--- src/rtl/uart_rx_pkg.sv ---
// Shared UART definitions: FSM state encodings and the default bit period.
// The transmitter imports the same package so both ends agree on encodings.
// CLKS_PER_BIT default targets 115200 baud from a 25 MHz clock.
package uart_rx_pkg;

  localparam int DEFAULT_CLKS_PER_BIT = 217;

  typedef enum logic [2:0] {
    IDLE  = 3'd0,
    START = 3'd1,
    DATA  = 3'd2,
    STOP  = 3'd3,
    BREAK = 3'd4
  } state_t;

endpackage

--- src/rtl/uart_rx_sync_2ff.sv ---
// Generic two-flop synchroniser for an asynchronous single-bit input.
// Latency: 2 clk cycles. RST_VAL sets the flop value held during reset.
// No backpressure; output follows input after two edges.
module uart_rx_sync_2ff #(
  parameter logic RST_VAL = 1'b0
) (
  input  logic clk,
  input  logic rst,
  input  logic d,
  output logic q
);

  logic meta;

  // Two-stage capture; first stage may go metastable, second resolves it.
  always_ff @(posedge clk or posedge rst) begin
    if (rst) begin
      meta <= RST_VAL;
      q    <= RST_VAL;
    end else begin
      meta <= d;
      q    <= meta;
    end
  end

endmodule

--- src/rtl/uart_rx.sv ---
// 8N1 UART receiver: synchronise RX, find start, sample mid-bit, LSB first.
// Latency: 2-cycle synchroniser, byte presented the cycle after stop sample.
// One-deep valid/ready holding register; a byte arriving while full is dropped with overrun.
module uart_rx
  import uart_rx_pkg::*;
#(
  parameter int CLKS_PER_BIT = DEFAULT_CLKS_PER_BIT
) (
  input  logic       CLK,
  input  logic       RST,
  input  logic       RX,
  output logic [7:0] rx_data,
  output logic       rx_valid,
  input  logic       rx_ready,
  output logic       frame_err,
  output logic       overrun,
  output logic       busy
);

  localparam int HALF_BIT = CLKS_PER_BIT / 2;
  localparam int CW       = $clog2(CLKS_PER_BIT);
  localparam logic [CW-1:0] HALF_T = CW'(HALF_BIT - 1);
  localparam logic [CW-1:0] BIT_T  = CW'(CLKS_PER_BIT - 1);

  logic          rxs;
  state_t        state, state_d;
  logic [CW-1:0] cnt, cnt_d;
  logic [2:0]    idx, idx_d;
  logic [7:0]    shreg, shreg_d;
  logic          done, done_d;
  logic          ferr_d;

  // Idle-high line, so the synchroniser resets to 1 to avoid a false start.
  uart_rx_sync_2ff #(.RST_VAL(1'b1)) u_sync (
    .clk (CLK),
    .rst (RST),
    .d   (RX),
    .q   (rxs)
  );

  // FSM and datapath registers.
  always_ff @(posedge CLK or posedge RST) begin
    if (RST) begin
      state     <= IDLE;
      cnt       <= '0;
      idx       <= '0;
      shreg     <= '0;
      done      <= 1'b0;
      frame_err <= 1'b0;
    end else begin
      state     <= state_d;
      cnt       <= cnt_d;
      idx       <= idx_d;
      shreg     <= shreg_d;
      done      <= done_d;
      frame_err <= ferr_d;
    end
  end

  // Next-state logic: bit timing, sampling and stop-bit checking.
  always_comb begin
    state_d = state;
    cnt_d   = cnt;
    idx_d   = idx;
    shreg_d = shreg;
    done_d  = 1'b0;
    ferr_d  = 1'b0;
    case (state)
      IDLE: begin
        if (!rxs) begin
          state_d = START;
          cnt_d   = '0;
        end
      end
      START: begin
        if (cnt == HALF_T) begin
          cnt_d = '0;
          if (!rxs) begin
            state_d = DATA;
            idx_d   = '0;
          end else begin
            state_d = IDLE;  // glitch: line came back high before mid-start
          end
        end else begin
          cnt_d = cnt + CW'(1);
        end
      end
      DATA: begin
        if (cnt == BIT_T) begin
          cnt_d          = '0;
          shreg_d[idx]   = rxs;
          if (idx == 3'd7) state_d = STOP;
          else             idx_d   = idx + 3'd1;
        end else begin
          cnt_d = cnt + CW'(1);
        end
      end
      STOP: begin
        if (cnt == BIT_T) begin
          cnt_d = '0;
          if (rxs) begin
            state_d = IDLE;
            done_d  = 1'b1;
          end else begin
            state_d = BREAK;  // byte discarded, wait for line release
            ferr_d  = 1'b1;
          end
        end else begin
          cnt_d = cnt + CW'(1);
        end
      end
      BREAK: begin
        if (rxs) state_d = IDLE;
      end
      default: state_d = IDLE;
    endcase
  end

  // Holding register: load on completion if empty or being drained this cycle.
  always_ff @(posedge CLK or posedge RST) begin
    if (RST) begin
      rx_data  <= '0;
      rx_valid <= 1'b0;
      overrun  <= 1'b0;
    end else begin
      overrun <= 1'b0;
      if (done) begin
        if (!rx_valid || rx_ready) begin
          rx_data  <= shreg;
          rx_valid <= 1'b1;
        end else begin
          overrun <= 1'b1;
        end
      end else if (rx_valid && rx_ready) begin
        rx_valid <= 1'b0;
      end
    end
  end

  assign busy = (state != IDLE);

endmodule
--- config.mk ---
export PLATFORM = ihp-sg13g2
export DESIGN_NAME = uart_rx
export DESIGN_NICKNAME = d
export VERILOG_FILES = /design/src/rtl/uart_rx_pkg.sv /design/src/rtl/uart_rx_sync_2ff.sv /design/src/rtl/uart_rx.sv
export SDC_FILE = /design/constraint.sdc
export NUM_CORES = 1
export LEC_CHECK = 0
export BUFFER_PORTS_ARGS = -buffer_cell sg13g2_buf_2
export CAP_MARGIN = 20
export CORE_AREA = 25 25 138 141
export CTS_BUF_LIST = sg13g2_buf_16
export DETAILED_ROUTE_END_ITERATION = 16
export DIE_AREA = 0 0 163 166
export HOLD_SLACK_MARGIN = 0.1
export SLEW_MARGIN = 20
export SYNTH_ARGS = -nofsm -noshare
export SYNTH_HDL_FRONTEND = slang
export SYNTH_HIERARCHICAL = 1
export SYNTH_SLANG_ARGS = --single-unit
--- constraint.sdc ---
create_clock -name CLK -period 2.2 [get_ports CLK]
set_clock_uncertainty 0.15 [all_clocks]
set_input_delay 0.33 -clock CLK [delete_from_list [all_inputs] [get_ports CLK]]
set_output_delay 0.33 -clock CLK [all_outputs]
set_load 0.005 [all_outputs]
==> impl_results.md <==
* Status: finished, final reports clean
* Number of global-route vias before repair at 1290
* Number of fill cells in the layout at 845
* Initial Util at 24.3%
* Worst slack on hold paths at 0.128 ns
* Number of endpoints with negative hold slack in the final report at 0
* MaxCap Viol Count at 0
* CP cell instances: and2_2 > and4_1 > nand4_1 > nor3_1 > mux2_1
* Synth Warn # at 4
* Maximum fanout encountered on the critical timing path at 6
* Slowest Stage Delay on Critical Path at 0.27 ns
* Wire length reported by the detailed router at 4650 µm
* Worst path bufs/invs at 0
* Post-Syn Instances at 163
* Router iterations before antenna repair at 4
* Data arrival time of the worst path at 1.36 ns
* Leakage at 588 nW
* Post-synthesis xor/xnor area fraction at 2.35%
* Placeable core region at 0.0127 mm²
* Number of instances resized during post-cts repair at 0
* Sequential share of the synthesized area at 57.0%
* HPWL Detailed at 3530 µm
* Area grow syn2layout at 18.7%
* Peak VDD IR at 5.57 mV
* CP endpoint kind: flip-flop
* Horizontal die dimension at 163 µm
* Setup TNS Final at 0 ns
* Global-route total usage across every layer at 2.57%
* Tap cell instance count at 0
* Final critical-path share of the clock period at 66.9%
* Number of vias per cell at 6.40
* Final standard cell area without fillers at 0.00367 mm²
* Count of pins over their slew limit at 0
* TritonCTS clock tree: built
* Area fraction in compound gates after synthesis at 6.16%
* I/O pin cnt at 16
* Vertical die dimension at 166 µm
* Post-CTS setup buffer count at 0
* Largest family of logic cells by synthesized area: simple AND/OR/NAND/NOR gates
* Final layout net count at 198
* Seq. cell area at 0.00176 mm²
* First-pass GRT wire length at 7770 µm
* Placed Instance Area at 0.00323 mm²
* Ratio of cells with drive above 1 in the final layout at 15.8%
* Synthesized Nets at 167
* Remaining Overflow, GRT at 0
* Yosys cell types at 27
* Maximum number of pins on one net before global-route repair at 9
* Achievable clock frequency at 679 MHz
* Data required, critical path at 2.09 ns
* Area fraction of the dominant cell type after synthesis at 57.0%
* Number of clock sinks at 36
* Detailed Route Iter0 Violations at 40
* Later-pin clock latency in the skew report at 0.16 ns
* Simple-Gate Fraction of Synth Area at 19.3%
* Critical Path Source Type: flip-flop
* Multi-input gate area at 0.00117 mm²
* Power per cell area at 569 mW/mm²
* Ranking of synthesized cells by area: dfrbpq_1 57%, mux2_1 10%, nand4_1 4.2%, a21oi_1 2.6%, nand2_1 2.6%
* Final setup violation count at 0
* Cell with the largest stage delay on the worst path: nand4_1
* Synthesized area divided by synthesized cell count at 19.0 µm²
* Worst Setup Path Type: reg2reg
* Cell Area, Synth at 0.00309 mm²
* Detail Route Antenna Nets at 0
* Leading area contributor after synthesis: dfrbpq_1
* Initial antenna violation count at 0
* Category of cells accounting for the largest share of critical-path delay: simple AND/OR/NAND/NOR gates
* Port Buf Inserts at 15
* DRC violation count after routing at 0
* CTS Root Cell: buf_16
* Global placer's final weighted congestion at 0.483
* Clock transition time at the flip-flop clock pins of the worst setup and hold paths at 0.02 ns
* Post-synthesis register bit count at 36
* DIE AREA at 0.0271 mm²
* Antenna diodes at 0
* Number of max-fanout violations in the final report at 0
* Mux share of post-synthesis cell area at 9.97%
* Average wire length per cell after detail routing at 23.7 µm
* Clock Tree Buf Depth at 2
* Level count of the clock H-tree at 3
* TritonCTS Buffers at 9
* Minimum clock period at 1.47 ns
* Slew at the pin closest to its max-slew limit at 0.298 ns
* Setup repair after global routing missed its margin: false
* Hold buffer count at CTS at 1
* Routed vias at 1255
* Relative slew slack at 88.1%
* Hold Crit Class: in2reg
* Number of rows in the core area at 30
-- metal layers --
layer	track usage [%]	wire length [µm]	up-vias	share of wire [%]
Metal4	0	132	0	2.8
Metal3	4.53	2280	33	49
Metal1	-	-	656	-
Metal5	0	0	-	0
Metal2	5.86	2240	566	48
-- stage by stage --
stage / util (%) / power, mW / cells / setup slack [ns]
floorplan: - / 1.23 / 163 / 0.849
global placement: 25.3 / 1.26 / 182 / 0.798
detailed placement: 25.3 / 1.27 / 182 / 0.728
CTS: 28.8 / 2.10 / 196 / 0.738
global route: 28.8 / 2.16 / 196 / 0.608
finish: 28.8 / 2.09 / 196 / 0.728
-- worst reg2reg max path, delay by kind of cell (launching register included) --
family,cells,stage delay (ns)
AND/OR/NAND/NOR,4,0.81
multiplexers,1,0.20
flip-flops,1,0.20
-- sequential cells by signal, indices dropped and copies added, names as in the netlist --
name,count
rx_data,8
done,1
overrun,1
u_sync/meta,1
u_sync/q,1
idx,3
cnt,8
state,3
frame_err,1
rx_valid,1
shreg,8
-- worst paths after layout --
check                      depth (start not counted)                     end          startpoint  slack [ns]
max in group asynchronous                          4  rx_data[3]$_DFFE_PP0P_                 RST        1.11
min reg2reg                                        2       overrun$_DFF_PP0_      done$_DFF_PP0_        0.14
max reg2reg                                        5    shreg[4]$_DFFE_PP0P_  cnt[3]$_DFFE_PP0P_        0.73
min                                                2   u_sync/meta$_DFF_PP1_                  RX        0.13
min in group asynchronous                          2   u_sync/meta$_DFF_PP1_                 RST        0.23
max                                                5    shreg[4]$_DFFE_PP0P_  cnt[3]$_DFFE_PP0P_        0.73
-- kinds of logic (layout without fill, tap and decap cells) --
kind of cell | after synthesis | after routing
AND/OR/NAND/NOR | 66 | 66
flip-flops | 36 | 36
XOR/XNOR | 5 | 5
AO/OA/AOI/OAI | 19 | 19
multiplexers | 17 | 17
buffers and inverters | 20 | 53
-- power breakdown --
group / internal, mW / switching, mW / total (mW)
logic: 0.108 / 0.108 / 0.217
registers: 0.992 / 0.0555 / 1.05
clock network: 0.598 / 0.225 / 0.823
-- synthesized netlist by cell type --
library cell  count
buf_8             2
or2_1             1
a221oi_1          1
inv_1            10
o21ai_1           5
buf_1             4
nor2_1           11
nand4_1          12
nor2b_1           5
mux2_1           17
and2_2            1
a21o_1            3
nor3_1            7
and2_1            4
nor2b_2           2
inv_2             3
nor4_1            1
nand2_1          11
nand3_1           7
dfrbpq_1         36
xnor2_1           2
a22oi_1           1
xor2_1            3
a21oi_1           9
buf_2             1
and4_1            1
nand2b_1          3
-- layout make-up --
type                       count  share of cell area, %
sequential                    36                   48.0
multi-input combinational    107                   31.8
inverter                      13                   2.08
clock inverter                 4                  0.593
timing repair buffer          27                   6.37
clock buffer                   9                   11.1
-- placed cells by master (no fill, tap or decap), types with 9 or more instances in the layout --
master / netlist / layout
buf_16: 0 / 9
inv_1: 10 / 14
mux2_1: 17 / 17
buf_2: 1 / 16
nand2_1: 11 / 11
buf_1: 4 / 10
dfrbpq_1: 36 / 36
nor2_1: 11 / 11
a21oi_1: 9 / 9
nand4_1: 12 / 12
(Power assumes the default switching activity.)
